### src/rtl/ntt_seq_pkg.sv
// Shared definitions for the NTT1024 command sequencer: host command codes,
// core opcodes, FSM states and command decode helpers.
package ntt_seq_pkg;

    localparam logic [3:0] CMD_CFG   = 4'd0;
    localparam logic [3:0] CMD_LDPRM = 4'd1;
    localparam logic [3:0] CMD_LDW   = 4'd2;
    localparam logic [3:0] CMD_LDDAT = 4'd3;
    localparam logic [3:0] CMD_NTT   = 4'd4;
    localparam logic [3:0] CMD_PWM   = 4'd5;
    localparam logic [3:0] CMD_XFER  = 4'd6;
    localparam logic [3:0] CMD_INTT  = 4'd7;
    localparam logic [3:0] CMD_READ  = 4'd8;

    localparam logic [4:0] OPC_LDPRM = 5'b00001;
    localparam logic [4:0] OPC_LDW   = 5'b00010;
    localparam logic [4:0] OPC_LDDAT = 5'b00011;
    localparam logic [4:0] OPC_NTT   = 5'b00100;
    localparam logic [4:0] OPC_PWM   = 5'b01010;
    localparam logic [4:0] OPC_INTT  = 5'b00111;
    localparam logic [4:0] OPC_XFER  = 5'b01011;
    localparam logic [4:0] OPC_READ  = 5'b01000;

    // 13 bits so that 2*ring_size (2048) fits
    localparam int CNT_W = 13;

    typedef enum logic [2:0] {
        S_IDLE, S_ISSUE, S_STREAM, S_WAIT, S_WINDOW, S_GAP
    } state_t;

    typedef enum logic [1:0] {
        PH_NONE, PH_STREAM, PH_WAIT, PH_WINDOW
    } phase_t;

    function automatic logic [4:0] core_opcode(input logic [3:0] cmd);
        case (cmd)
            CMD_LDPRM: return OPC_LDPRM;
            CMD_LDW:   return OPC_LDW;
            CMD_LDDAT: return OPC_LDDAT;
            CMD_NTT:   return OPC_NTT;
            CMD_PWM:   return OPC_PWM;
            CMD_INTT:  return OPC_INTT;
            CMD_XFER:  return OPC_XFER;
            CMD_READ:  return OPC_READ;
            default:   return 5'b00000;
        endcase
    endfunction

    function automatic phase_t cmd_phase(input logic [3:0] cmd);
        case (cmd)
            CMD_LDPRM, CMD_LDW, CMD_LDDAT: return PH_STREAM;
            CMD_NTT, CMD_PWM, CMD_INTT:    return PH_WAIT;
            CMD_XFER, CMD_READ:            return PH_WINDOW;
            default:                       return PH_NONE;
        endcase
    endfunction

endpackage

### src/rtl/ntt_seq_cnt.sv
// Clearable up-counter that saturates at a programmable limit and flags when
// the limit has been reached.
module ntt_seq_cnt #(
    parameter int W = 13
) (
    input  logic         clk,
    input  logic         rst_n,
    input  logic         clr,
    input  logic         inc,
    input  logic [W-1:0] limit,
    output logic [W-1:0] count,
    output logic         term
);

    assign term = (count == limit);

    always_ff @(posedge clk or negedge rst_n) begin
        if (!rst_n)
            count <= '0;
        else if (clr)
            count <= '0;
        else if (inc && !term)
            count <= count + W'(1);
    end

endmodule

### src/rtl/ntt_op_sequencer.sv
// Host-command sequencer for NTT1024: issues one-cycle opcodes, streams host
// words to the core, times valid windows and waits for done with a timeout.
module ntt_op_sequencer
    import ntt_seq_pkg::*;
#(
    parameter int MAX_DEPTH  = 10,
    parameter int TMO_W      = 20,
    parameter int TMO_CYC    = 200000,
    parameter int XFER_EXTRA = 6
) (
    input  logic        clk,
    input  logic        reset,
    input  logic        cmd_valid,
    output logic        cmd_ready,
    input  logic [3:0]  cmd_op,
    input  logic [3:0]  cmd_arg,
    input  logic        s_valid,
    output logic        s_ready,
    input  logic [31:0] s_data,
    input  logic        core_done,
    output logic [4:0]  OP_CODE,
    output logic        din_valid,
    output logic [31:0] din0,
    output logic [11:0] ring_size,
    output logic [3:0]  ring_depth,
    output logic [3:0]  limit,
    output logic        busy,
    output logic        err
);

    localparam logic [3:0]       DEPTH_MAX = 4'(MAX_DEPTH);
    localparam logic [TMO_W-1:0] TMO_LIM   = TMO_W'(TMO_CYC);

    function automatic logic [CNT_W-1:0] cmd_len(input logic [3:0] cmd,
                                                 input logic [11:0] rs);
        logic [CNT_W-1:0] r;
        r = {1'b0, rs};
        case (cmd)
            CMD_LDPRM:          return 13'd3;
            CMD_LDW:            return r - 13'd1;
            CMD_LDDAT:          return {rs, 1'b0};
            CMD_XFER, CMD_READ: return r + 13'(XFER_EXTRA);
            default:            return '0;
        endcase
    endfunction

    state_t           state;
    phase_t           phase;
    logic [CNT_W-1:0] n_len;
    logic [CNT_W-1:0] w_limit;
    logic [CNT_W-1:0] w_count;
    logic [TMO_W-1:0] t_count;
    logic             w_term;
    logic             t_term;
    logic             done_q;
    logic             blind;
    logic             accept;
    logic             w_inc;

    assign cmd_ready = (state == S_IDLE);
    assign busy      = (state != S_IDLE);
    assign accept    = cmd_valid && cmd_ready;
    assign s_ready   = (state == S_STREAM) && !w_term;
    assign limit     = ring_depth;

    // A window of N cycles ends when the counter shows N-1 (the Nth cycle).
    assign w_limit = (state == S_WINDOW) ? n_len - 13'd1 : n_len;
    assign w_inc   = (state == S_STREAM && s_valid && s_ready) ||
                     (state == S_WINDOW && !w_term);

    ntt_seq_cnt #(.W(CNT_W)) u_word_cnt (
        .clk   (clk),
        .rst_n (reset),
        .clr   (state == S_ISSUE),
        .inc   (w_inc),
        .limit (w_limit),
        .count (w_count),
        .term  (w_term)
    );

    ntt_seq_cnt #(.W(TMO_W)) u_tmo_cnt (
        .clk   (clk),
        .rst_n (reset),
        .clr   (state == S_ISSUE),
        .inc   (state == S_WAIT),
        .limit (TMO_LIM),
        .count (t_count),
        .term  (t_term)
    );

    always_ff @(posedge clk or negedge reset) begin
        if (!reset) begin
            state      <= S_IDLE;
            phase      <= PH_NONE;
            n_len      <= '0;
            OP_CODE    <= '0;
            din_valid  <= 1'b0;
            din0       <= '0;
            ring_depth <= DEPTH_MAX;
            ring_size  <= 12'(1 << MAX_DEPTH);
            err        <= 1'b0;
            done_q     <= 1'b0;
            blind      <= 1'b0;
        end else begin
            err     <= 1'b0;
            OP_CODE <= '0;
            done_q  <= core_done;
            case (state)
                S_IDLE: begin
                    din_valid <= 1'b0;
                    if (accept) begin
                        if (cmd_op == CMD_CFG) begin
                            if (cmd_arg > DEPTH_MAX) begin
                                err <= 1'b1;
                            end else begin
                                ring_depth <= cmd_arg;
                                ring_size  <= 12'd1 << cmd_arg;
                            end
                        end else if (cmd_phase(cmd_op) == PH_NONE) begin
                            err <= 1'b1;
                        end else begin
                            phase     <= cmd_phase(cmd_op);
                            n_len     <= cmd_len(cmd_op, ring_size);
                            OP_CODE   <= core_opcode(cmd_op);
                            din_valid <= (cmd_phase(cmd_op) == PH_WINDOW);
                            din0      <= '0;
                            state     <= S_ISSUE;
                        end
                    end
                end
                S_ISSUE: begin
                    din_valid <= (phase == PH_WINDOW);
                    din0      <= '0;
                    blind     <= 1'b1;
                    case (phase)
                        PH_STREAM: state <= S_STREAM;
                        PH_WAIT:   state <= S_WAIT;
                        PH_WINDOW: state <= S_WINDOW;
                        default:   state <= S_GAP;
                    endcase
                end
                S_STREAM: begin
                    if (w_term) begin
                        din_valid <= 1'b0;
                        state     <= S_GAP;
                    end else if (s_valid) begin
                        din_valid <= 1'b1;
                        din0      <= s_data;
                    end else begin
                        din_valid <= 1'b0;
                    end
                end
                S_WAIT: begin
                    // done_q blocks a level that was already high from counting as an edge
                    din_valid <= 1'b0;
                    blind     <= 1'b0;
                    if (t_term) begin
                        err   <= 1'b1;
                        state <= S_GAP;
                    end else if (!blind && core_done && !done_q) begin
                        state <= S_GAP;
                    end
                end
                S_WINDOW: begin
                    din_valid <= !w_term;
                    if (w_term)
                        state <= S_GAP;
                end
                S_GAP: begin
                    din_valid <= 1'b0;
                    state     <= S_IDLE;
                end
                default: begin
                    din_valid <= 1'b0;
                    state     <= S_IDLE;
                end
            endcase
        end
    end

endmodule
### config.mk
export PLATFORM = asap7
export DESIGN_NAME = ntt_op_sequencer
export DESIGN_NICKNAME = d
export VERILOG_FILES = /design/src/rtl/ntt_seq_pkg.sv /design/src/rtl/ntt_seq_cnt.sv /design/src/rtl/ntt_op_sequencer.sv
export SDC_FILE = /design/constraint.sdc
export NUM_CORES = 1
export LEC_CHECK = 0
export ABC_AREA = 0
export CAP_MARGIN = 20
export CORE_MARGIN = 1.2
export CORE_UTILIZATION = 60
export CORNER = BC
export DETAILED_ROUTE_END_ITERATION = 8
export DONT_BUFFER_PORTS = 1
export PLACE_DENSITY_LB_ADDON = 0.1
export SETUP_SLACK_MARGIN = 15.0
export SYNTH_ARGS = -nofsm -noshare
export SYNTH_HDL_FRONTEND = slang
export SYNTH_HIERARCHICAL = 1
export SYNTH_MINIMUM_KEEP_SIZE = 0
export SYNTH_SLANG_ARGS = --single-unit
### constraint.sdc
# times in ps, capacitances in fF
create_clock -name clk -period 849 [get_ports clk]
set_clock_uncertainty 5 [all_clocks]
set_input_delay 127.35 -clock clk [delete_from_list [all_inputs] [get_ports clk]]
set_output_delay 127.35 -clock clk [all_outputs]
set_load 5 [all_outputs]
* Word level (Yosys, flattened, before mapping) *
Memory sizes are Yosys's and may differ from the RTL's. A register that Yosys moved wholly into a read port is not among the register bits.
Index checks and enable logic that the tools add are counted.
Widths: inputs -> output; s select.

word-level totals
  word-level logic and storage cells = 121
  ROM bits = 160
  flip-flop bits (word level) = 106
  output and inout bits = 62
  memories kept = 4

memory list
  memory           depth  width  read ports  clocked after Yosys merged registers in  write ports  RTL line           RTL
  (no name shown)  16     4      1           0                                        0            ntt_seq_pkg.sv:36  case (cmd)
  (no name shown)  16     2      1           0                                        0            ntt_seq_pkg.sv:50  case (cmd)
  (no name shown)  16     2      1           1                                        0            ntt_seq_pkg.sv:50
  (no name shown)  16     2      1           0                                        0            ntt_seq_pkg.sv:50

cells by class
  magnitude comparators = 1
  shift operators = 1
  add/subtract/negate cells = 5
  bitwise logic cells = 3
  multiplexer cells = 44
  reductions and logical operators = 29
  equality and inequality tests = 22

operators by type and width
  cell                   count
  $mux 32                5
  $pmux 32 s3            1
  $pmux 13 s4            1
  $mux 20                2
  $mux 13                3
  $add 20x1->20 const B  1
  $eq 20x18->1 const B   1
  $mux 5                 4
  $mux 3                 6
  $mux 2                 7
  $add 12x3->13 const B  1
  $add 13x1->13 const B  1
  $eq 13x13->1           1
  $sub 12x1->13 const B  1
  $sub 13x1->13 const B  1
  $pmux 3 s4             1
  $shl 1x4->12 const A   1
  $mux 1                 10
  $logic_and 1x1->1      9
  $pmux 3 s3             1
  $eq 4x2->1 const B     2
  $ne 2x2->1 const B     4
  $reduce_and 4->1       2
  $eq 2x2->1 const B     3
  23 further kinds       36

* Depth between registers and ports, before layout *
Gate-level depths: netlist (run 1).

  word-level depth = 14
  gate-level depth with buffers = 16
  depth with buffers taken out = 14

* Cells and area by module *
The synthesis (run 1) kept the hierarchy.

modules (own cells, without submodules)
  module                    area an instance (µm²)  times used  cells an instance
  ntt_op_sequencer          66.222                  1           480
  ntt_seq_cnt (u_tmo_cnt)   22.060                  1           159
  ntt_seq_cnt (u_word_cnt)  15.017                  1           112

* Worst setup path after synthesis (run 1) *
Ideal clock, no wire load.

  path type = register -> output
  from = register state[2]
  to = output s_ready
  stages on the path, launching flop included = 13
  arrival time = 321.2 ps
  setup slack = 395.4 ps
  path through = DFFASRHQNx1 -> INVx1 -> AND5x1 -> AND4x1 -> AND2x2 -> XNOR2x2 -> XNOR2x2 -> OR4x1 -> OR4x1 -> BUFx6f -> INVx1 -> INVx1 -> AND2x2

on the way
  cells in the longest elaborated chain, start to end = 5
  elaborated cells between the ends (all ways) = 6
  classes of those cells = eq/ne: 3; mux: 1; reduce/logical: 2

RTL lines
  element                 RTL line                 RTL
  start, declared         ntt_op_sequencer.sv:47   state_t state;
  start signal, assigned  ntt_op_sequencer.sv:93   state <= S_IDLE;
  start signal, assigned  ntt_op_sequencer.sv:127  state <= S_ISSUE;
  start signal, assigned  ntt_op_sequencer.sv:136  PH_STREAM: state <= S_STREAM;
  $eq 3x3->1              ntt_op_sequencer.sv:67   assign w_limit = (state == S_WINDOW) ? n_len - 13'd1 : n_len;
  $mux 13                 ntt_op_sequencer.sv:67
  named net w_limit[11]   ntt_op_sequencer.sv:50   logic [CNT_W-1:0] w_limit;
  $eq 13x13->1            ntt_seq_cnt.sv:15        assign term = (count == limit);
  named net w_term        ntt_op_sequencer.sv:53   logic w_term;
  $logic_not 1->1         ntt_op_sequencer.sv:63   assign s_ready = (state == S_STREAM) && !w_term;
  $logic_and 1x1->1       ntt_op_sequencer.sv:63
  end, declared           ntt_op_sequencer.sv:18   output logic s_ready,

The timed path passes the listed nets, and every way through them passes these cells.

* Worst setup path after layout (run 1) *
Ends and elaborated chain as after synthesis.

==> results of run 1 <==
worst max-delay path by stage:
stage | start | end | slack [ps] | cells after the start
finish | state[2] | s_ready | 296 | 11
floorplan | state[2] | s_ready | 395 | 12
global route | state[2] | s_ready | 283 | 11
detailed placement | state[2] | din0[19] | 344 | 12
global placement | state[2] | din0[19] | 350 | 12
CTS | state[2] | s_ready | 299 | 11
metrics by stage:
step	instances	hold slack, ps	setup WS [ps]	util, %	instance area (um2)
after floorplan	856	36.4	395	-	108
after global placement	895	38.2	350	63.8	105
after detailed placement	895	39.5	344	63.8	105
after CTS	911	39.6	299	65.2	108
after global routing	911	40.8	283	65.2	108
final	911	39.5	296	65.2	108
critical path: cells and delay by family, from the launching register on:
kind,cells,cell delay [ps]
flops,1,63
buf+inv,3,65
xor+xnor,2,47
simple gates,6,189
per-layer routing:
| layer | GRT usage [%] | vias to the layer above | routed length, um |
|---|---|---|---|
| M1 | - | 2560 | - |
| M7 | 0 | - | 0 |
| M6 | 0 | 0 | 0 |
| M5 | 2.72 | 0 | 84 |
| M2 | 22.6 | 3924 | 686 |
| M4 | 3.59 | 93 | 228 |
| M3 | 20.3 | 500 | 999 |
power breakdown:
group	internal (W)	switching, W	total (W)
Clock	0.0000379	0.0000727	0.000111
Sequential	0.000153	0.0000134	0.000167
Combinational	0.0000374	0.0000417	0.0000791
registers in the layout, indices dropped and copies added (netlist names):
register          cells
u_tmo_cnt/count      20
din0                 32
limit                 4
din_valid             1
phase                 2
ring_size            12
state                 3
done_q                1
blind                 1
err                   1
OP_CODE               4
u_word_cnt/count     13
n_len                13
cell type report:
| class | instances | area (um2) | share of cell area [%] |
|---|---|---|---|
| multi-input cells | 474 | 52.5 | 48.8 |
| flip-flops and latches | 107 | 40.6 | 37.7 |
| tie cells | 128 | 5.60 | 5.20 |
| inverters | 92 | 4.04 | 3.75 |
| well taps | 94 | 2.74 | 2.55 |
| clock buffers | 10 | 1.09 | 1.02 |
| clock inverters | 6 | 1.06 | 0.989 |
==> results.yml, run 1 <==
status:
  outcome: "completed"
placed_design:
  portBuffers: 0
  place.gp.congestion: 0.609
  dp_hpwl_um: 1460
critical_path:
  r2r_slack_ps: 326
  crit_slowest_cell: "DFFASRHQNx1"
  crit_type: "reg -> out"
  arrival_ps: 421
  crit_fanout: 8
  r2r_cells: 12
  crit_path_end_kind: "output pin"
  critPathRequiredTime_ps: 717
  critPathMostFrequentCell: "INVx1"
  max_stage_delay_ps: 63
  startpoint_type: "flop"
  cp_cell_sequence: "INVx1, AND5x1, AND4x1, AND2x2, XNOR2x2, XNOR2x2, OR4x1, OR4x1, INVx1, INVx1, AND2x2"
  timing.rr.start: "state[2]"
  r2r-end: "din0[6]"
hold_path:
  hold_depth: 1
  hold_path_startpoint: "n_len[11]"
  hold_path.class: "reg -> reg"
  holdPathEnd: "n_len[11]"
final_layout:
  diodes: 0
  most-common-layout-cells: "113 x TIEHIx1, 107 x DFFASRHQNx1, 91 x INVx1"
  nNetsFinal: 857
  syn2layout_area_growth_pct: 5.01
  final_layout_size_suffix_gt1_share_pct: 24.8
  final_common_cell: "TIEHIx1"
  fillCellCount: 870
die:
  dieArea_um2: 239
  core_area_um2: 165
  start_util_pct: 62.0
  dieHeight_um: 15.5
  die_w_um: 15.5
  ioPinCount: 107
  rows: 47
sta:
  hold_viol: 0
  fin_tns_setup_ps: 0
  slew_viol_final: 0
  worstMarginPinSlew_ps: 266
  relSlewSlack_pct: 16.8
  rsz0062_at_grt: "false"
  finalCriticalPeriod_ps: 553
  setup_violations: 0
  period_share_pct: 65.1
  fmax_mhz: 1810
clock_network:
  clk_latency_ps: 52
  root_buffer: "BUFx4"
  ctsHoldBuffers: 0
  htreeDepth: 3
  path_clk_slew_ps: 27
  cts.repair.resized: 0
  cts_tree: "done"
  clock_sinks: 107
  cts_made_buffers: 9
  max-clock-path-buffers: 2
  post-cts-setup-buffers: 0
synth:
  synth_cells: 732
  avgSynthCellArea_um2: 0.140
  ys_warn_count: 34
  syn_area_um2: 102
global_routing:
  grt_usage_pct: 10.1
  grt_pass1_vias: 6279
  grt_max_degree: 108
  overflow: 0
  grt_pass1_wl_um: 3220
power_and_ir_drop:
  power.total_w: 0.000357
  power_per_cell_area_mw_per_mm2: 3310
  leakagePower_nw: 56.9
  ir_drop_mv: 1.46
detailed_routing:
  drc: 0
  post_drt_via_cell_ratio: 7.77
  drt_iter0_markers: 237
  ant_nets: 0
  first_pass_iters: 4
  wl_um: 2000
  wl_per_cell_um: 2.19
  num_vias: 7077
flow_run:
  maxCapViolations: 0
Note: power is estimated with default switching activity, not from simulation.
==> run 2, diff against run 1 <==
ABC_AREA = 1   (was 0)
clock period = 580 ps   (was 849 ps; I/O delays follow)
==> results.yml, run 2 <==
final_layout:
  largest_register: "din0"
  diodes: 0
  fillCellCount: 1205
  syn2layout_area_growth_pct: 4.27
  nNetsFinal: 1110
  largest_reg_flops: 32
  most-common-layout-cells: "124 x INVx1, 121 x NAND2x1, 114 x TIEHIx1"
  reg.largest.list: "din0 (32), u_tmo_cnt/count (20)"
  final_layout_size_suffix_gt1_share_pct: 18.6
  finalInstanceArea_um2: 134
  final_common_cell: "INVx1"
global_routing:
  use_m2_pct: 20.6
  overflow: 0
  busiest_layer: "M2"
  grt_max_degree: 108
  grt_pass1_vias: 7311
  use_m3_pct: 19.4
  use_m4_pct: 1.92
  grt_pass1_wl_um: 3500
  grt_usage_pct: 9.21
detailed_routing:
  first_pass_iters: 4
  num_vias: 7910
  drc: 0
  wl_per_cell_um: 1.84
  wl_um: 2170
  drt_iter0_markers: 125
  post_drt_via_cell_ratio: 6.73
  ant_nets: 0
clock_network:
  clk_latency_ps: 53
  cts.repair.resized: 0
  post-cts-setup-buffers: 0
  cts_tree: "done"
  ctsHoldBuffers: 0
  path_clk_slew_ps: 25
  htreeDepth: 3
  cts_made_buffers: 9
  max-clock-path-buffers: 2
  clock_sinks: 107
  root_buffer: "BUFx4"
placed_design:
  place.gp.congestion: 0.550
  dpl-instance-area_um2: 131
  portBuffers: 0
  dp_hpwl_um: 1650
critical_path:
  crit_start: "state[2]"
  startpoint_type: "flop"
  arrival_ps: 538
  crit_type: "reg -> reg"
  timing.rr.start: "state[2]"
  critPathRequiredTime_ps: 613
  crit_fanout: 42
  crit_path_end_kind: "flop"
sta:
  fmax_mhz: 1980
  finalCriticalPeriod_ps: 505
  rsz0062_at_grt: "false"
  hold_viol: 0
  relSlewSlack_pct: 39.4
  worstMarginPinSlew_ps: 194
  fin_tns_setup_ps: 0
  whs_ps: 10.6
  slew_viol_final: 0
  period_share_pct: 87.0
  setup_violations: 0
status:
  outcome: "completed"
power_and_ir_drop:
  netSwitchingFraction_pct: 53.4
  p_int_w: 0.000570
  power_per_cell_area_mw_per_mm2: 9150
  power_frac_seq_pct: 27.0
  ir_drop_mv: 5.73
  combPwrFrac_pct: 59.7
  p_clk_share_pct: 13.4
  p_switching_w: 0.000652
  leakagePower_nw: 69.5
die:
  rows: 53
  dieHeight_um: 17.0
  die_w_um: 17.0
  ioPinCount: 107
  dieArea_um2: 289
  start_util_pct: 61.6
  core_area_um2: 208
synth:
  ys_warn_count: 34
  synth_cells: 981
  avgSynthCellArea_um2: 0.131
  syn_area_um2: 128
flow_run:
  maxCapViolations: 0
hold_path:
  hold_path.class: "in -> async"
[run 2: layout make-up]
| cell class | instances | area, um2 | share of cell area [%] |
|---|---|---|---|
| tie cells | 130 | 5.69 | 4.26 |
| inverters | 141 | 6.46 | 4.83 |
| multi-input cells | 672 | 74.7 | 55.9 |
| clock inverters | 6 | 1.50 | 1.12 |
| flip-flops and latches | 107 | 40.6 | 30.4 |
| well taps | 106 | 3.09 | 2.31 |
| clock buffers | 10 | 1.09 | 0.818 |
| repair buffers | 4 | 0.554 | 0.415 |
[run 2: power groups by stage]
stage               sequential [W]  clock [W]  combinational, W
global route              0.000335   0.000173          0.000759
global placement          0.000336          0          0.000724
CTS                       0.000330   0.000164          0.000732
floorplan                 0.000323          0          0.000770
detailed placement        0.000337          0          0.000731
finish                    0.000330   0.000163          0.000729
[run 2: final timing paths]
path | to | slack, ps | cells past startpoint
min in group clk | done_q | 17 | 0
min reg2reg | din0[10] | 33 | 1
max in group asynchronous | limit[1] | 491 | 0
min | u_tmo_cnt/count[14] | 11 | 0
max | din0[19] | 75 | 16
max reg2reg | din0[19] | 75 | 16
[run 2: worst max-delay path, stage by stage (launching register included)]
cell         delay [ps]
DFFASRHQNx1          62
INVx1                23
AND3x1               29
AND3x1               45
NAND3x1              16
NOR2x1               11
XOR2x2               27
XNOR2x2              26
NOR2x1               11
AND3x1               18
AND4x1               34
NOR2x1               16
AO22x1               21
AND2x2               16
AND2x4               38
BUFx3                46
OAI21x1              13
[run 2: stage by stage]
step | worst slack (ps) | total power (W) | cells | utilization (%)
finish | 75.4 | 0.00122 | 1176 | 64.3
global route | 59.8 | 0.00127 | 1176 | 64.3
CTS | 90.7 | 0.00123 | 1176 | 64.3
detailed placement | 95.2 | 0.00107 | 1160 | 63.0
global placement | 101 | 0.00106 | 1159 | 62.9
floorplan | 184 | 0.00109 | 1107 | -
[run 2: per-layer routing]
layer / routed length (um) / vias up / part of all wire, %
M7: 0 / - / 0
M6: 0 / 0 / 0
M5: 80 / 0 / 3.7
M4: 132 / 67 / 6.1
M3: 1130 / 306 / 52
M2: 832 / 4413 / 38
M1: - / 3124 / -
==> run 3, diff against run 2 <==
CORE_UTILIZATION = 30   (was 60)
==> results.yml, run 3 (synthesis results as in run 2) <==
status:
  outcome: "completed"
clock_network:
  cts_made_buffers: 9
  htreeDepth: 3
  ctsHoldBuffers: 0
  root_buffer: "BUFx4"
  clk_latency_ps: 56
  post-cts-setup-buffers: 0
  cts_tree: "done"
  clock_sinks: 107
  max-clock-path-buffers: 2
  path_clk_slew_ps: 26
  cts.repair.resized: 0
critical_path:
  critPathRequiredTime_ps: 624
  crit_fanout: 35
  crit_start: "state[2]"
  startpoint_type: "flop"
  max_stage_delay_ps: 63
  crit_path_end_kind: "flop"
  crit_family: "simple AND/OR/NAND/NOR gates"
  crit_buf_inv: 2
  worstSetupEndpoint: "din0[29]"
  cp_cell_sequence: "INVx1, AND3x1, AND3x1, NAND3x1, NOR2x1, XOR2x2, XNOR2x2, NOR2x1, AND3x1, AND4x1, NOR2x1, AO22x1, AND2x2, AND2x4, BUFx3, NAND2x2, OAI21x1"
  crit_type: "reg -> reg"
  r2r_cells: 17
  arrival_ps: 545
  timing.rr.start: "state[2]"
  r2r_slack_ps: 79
  cp.depth: 17
  r2r-end: "din0[29]"
  crit_slowest_cell: "DFFASRHQNx1"
detailed_routing:
  wl_um: 2590
  wl_per_cell_um: 2.12
  ant_nets: 0
  drt_iter0_markers: 212
  num_vias: 7865
  post_drt_via_cell_ratio: 6.45
  drc: 0
  first_pass_iters: 4
final_layout:
  final_layout_size_suffix_gt1_share_pct: 18.6
  largest_register: "din0"
  nNetsFinal: 1110
  register_area_um2: 40.6
  fillCellCount: 2168
  final_cells: 1220
  most-common-layout-cells: "124 x INVx1, 121 x NAND2x1, 114 x TIEHIx1"
  final_common_cell: "INVx1"
  syn2layout_area_growth_pct: 4.98
  diodes: 0
  largest_reg_flops: 32
  reg.largest.list: "din0 (32), u_tmo_cnt/count (20)"
  multi_input_area_um2: 74.7
die:
  start_util_pct: 30.8
  die_w_um: 23.1
  dieHeight_um: 23.1
  ioPinCount: 107
  dieArea_um2: 532
  core_area_um2: 417
  rows: 75
sta:
  rsz0062_at_grt: "false"
  fmax_mhz: 2000
  fin_tns_setup_ps: 0
  hold_viol: 0
  whs_ps: 8.09
  setup_violations: 0
  finalCriticalPeriod_ps: 501
  period_share_pct: 86.3
  timing.final.ws_setup_ps: 79.4
  relSlewSlack_pct: 36.8
  worstMarginPinSlew_ps: 202
  slew_viol_final: 0
placed_design:
  place.gp.congestion: 0.528
  portBuffers: 0
  pre_cts_slack_ps: 102
  dpl.cell_count: 1204
  dp_hpwl_um: 1960
power_and_ir_drop:
  ir_drop_mv: 3.94
  power_per_cell_area_mw_per_mm2: 9160
  power.total_w: 0.00123
  leakagePower_nw: 69.6
global_routing:
  grt_pass1_wl_um: 4100
  grt_usage_pct: 6.07
  grt_pass1_vias: 7397
  overflow: 0
  grt_max_degree: 108
flow_run:
  maxCapViolations: 0
hold_path:
  hold_path.class: "in -> async"
run 3: worst reg2reg max path, stage delays in order, from the launching register on:
cell and delay (ps):
DFFASRHQNx1 63, INVx1 24, AND3x1 29, AND3x1 46
NAND3x1 18, NOR2x1 11, XOR2x2 27, XNOR2x2 26
NOR2x1 11, AND3x1 18, AND4x1 34, NOR2x1 16
AO22x1 21, AND2x2 16, AND2x4 34, BUFx3 71
NAND2x2 18, OAI21x1 9
run 3: layout make-up:
type / instances / share of cell area [%]
clock buffer: 10 / 0.856
clock inverter: 6 / 0.802
inverter: 141 / 4.80
multi-input combinational: 672 / 55.5
sequential: 107 / 30.2
tap: 150 / 3.25
tie: 130 / 4.23
timing repair buffer: 4 / 0.412
run 3: per-stage QoR:
| step | utilization, % | area, um2 |
|---|---|---|
| global route | 32.3 | 135 |
| finish | 32.3 | 135 |
| CTS | 32.3 | 135 |
| detailed placement | 31.8 | 132 |
| floorplan | - | 134 |
| global placement | 31.7 | 132 |
run 3: how the worst min path moves through the flow:
| stage | end | depth (start not counted) | slack (ps) |
|---|---|---|---|
| 4_1_cts | din0[21] | 0 | 3 |
| 5_1_grt | din0[21] | 0 | 4 |
| 3_5_place_dp | din0[22] | 1 | 33 |
| 3_3_place_gp | din0[5] | 1 | 33 |
| 6_report | din0[21] | 0 | 8 |
| 2_1_floorplan | din0[10] | 1 | 32 |
run 3: report_power, final:
part | switching, W | internal [W] | leakage, nW
Sequential | 0.0000608 | 0.000270 | 11.1
Combinational | 0.000488 | 0.000245 | 57.1
Clock | 0.000110 | 0.0000586 | 1.44
run 3: per-layer routing:
metal	global-route usage (%)	vias up	wire, um
M2	13.9	4462	1110
M6	0	0	0
M1	-	3125	-
M5	1.40	2	71
M7	0	-	0
M4	2.39	74	151
M3	12.0	202	1260
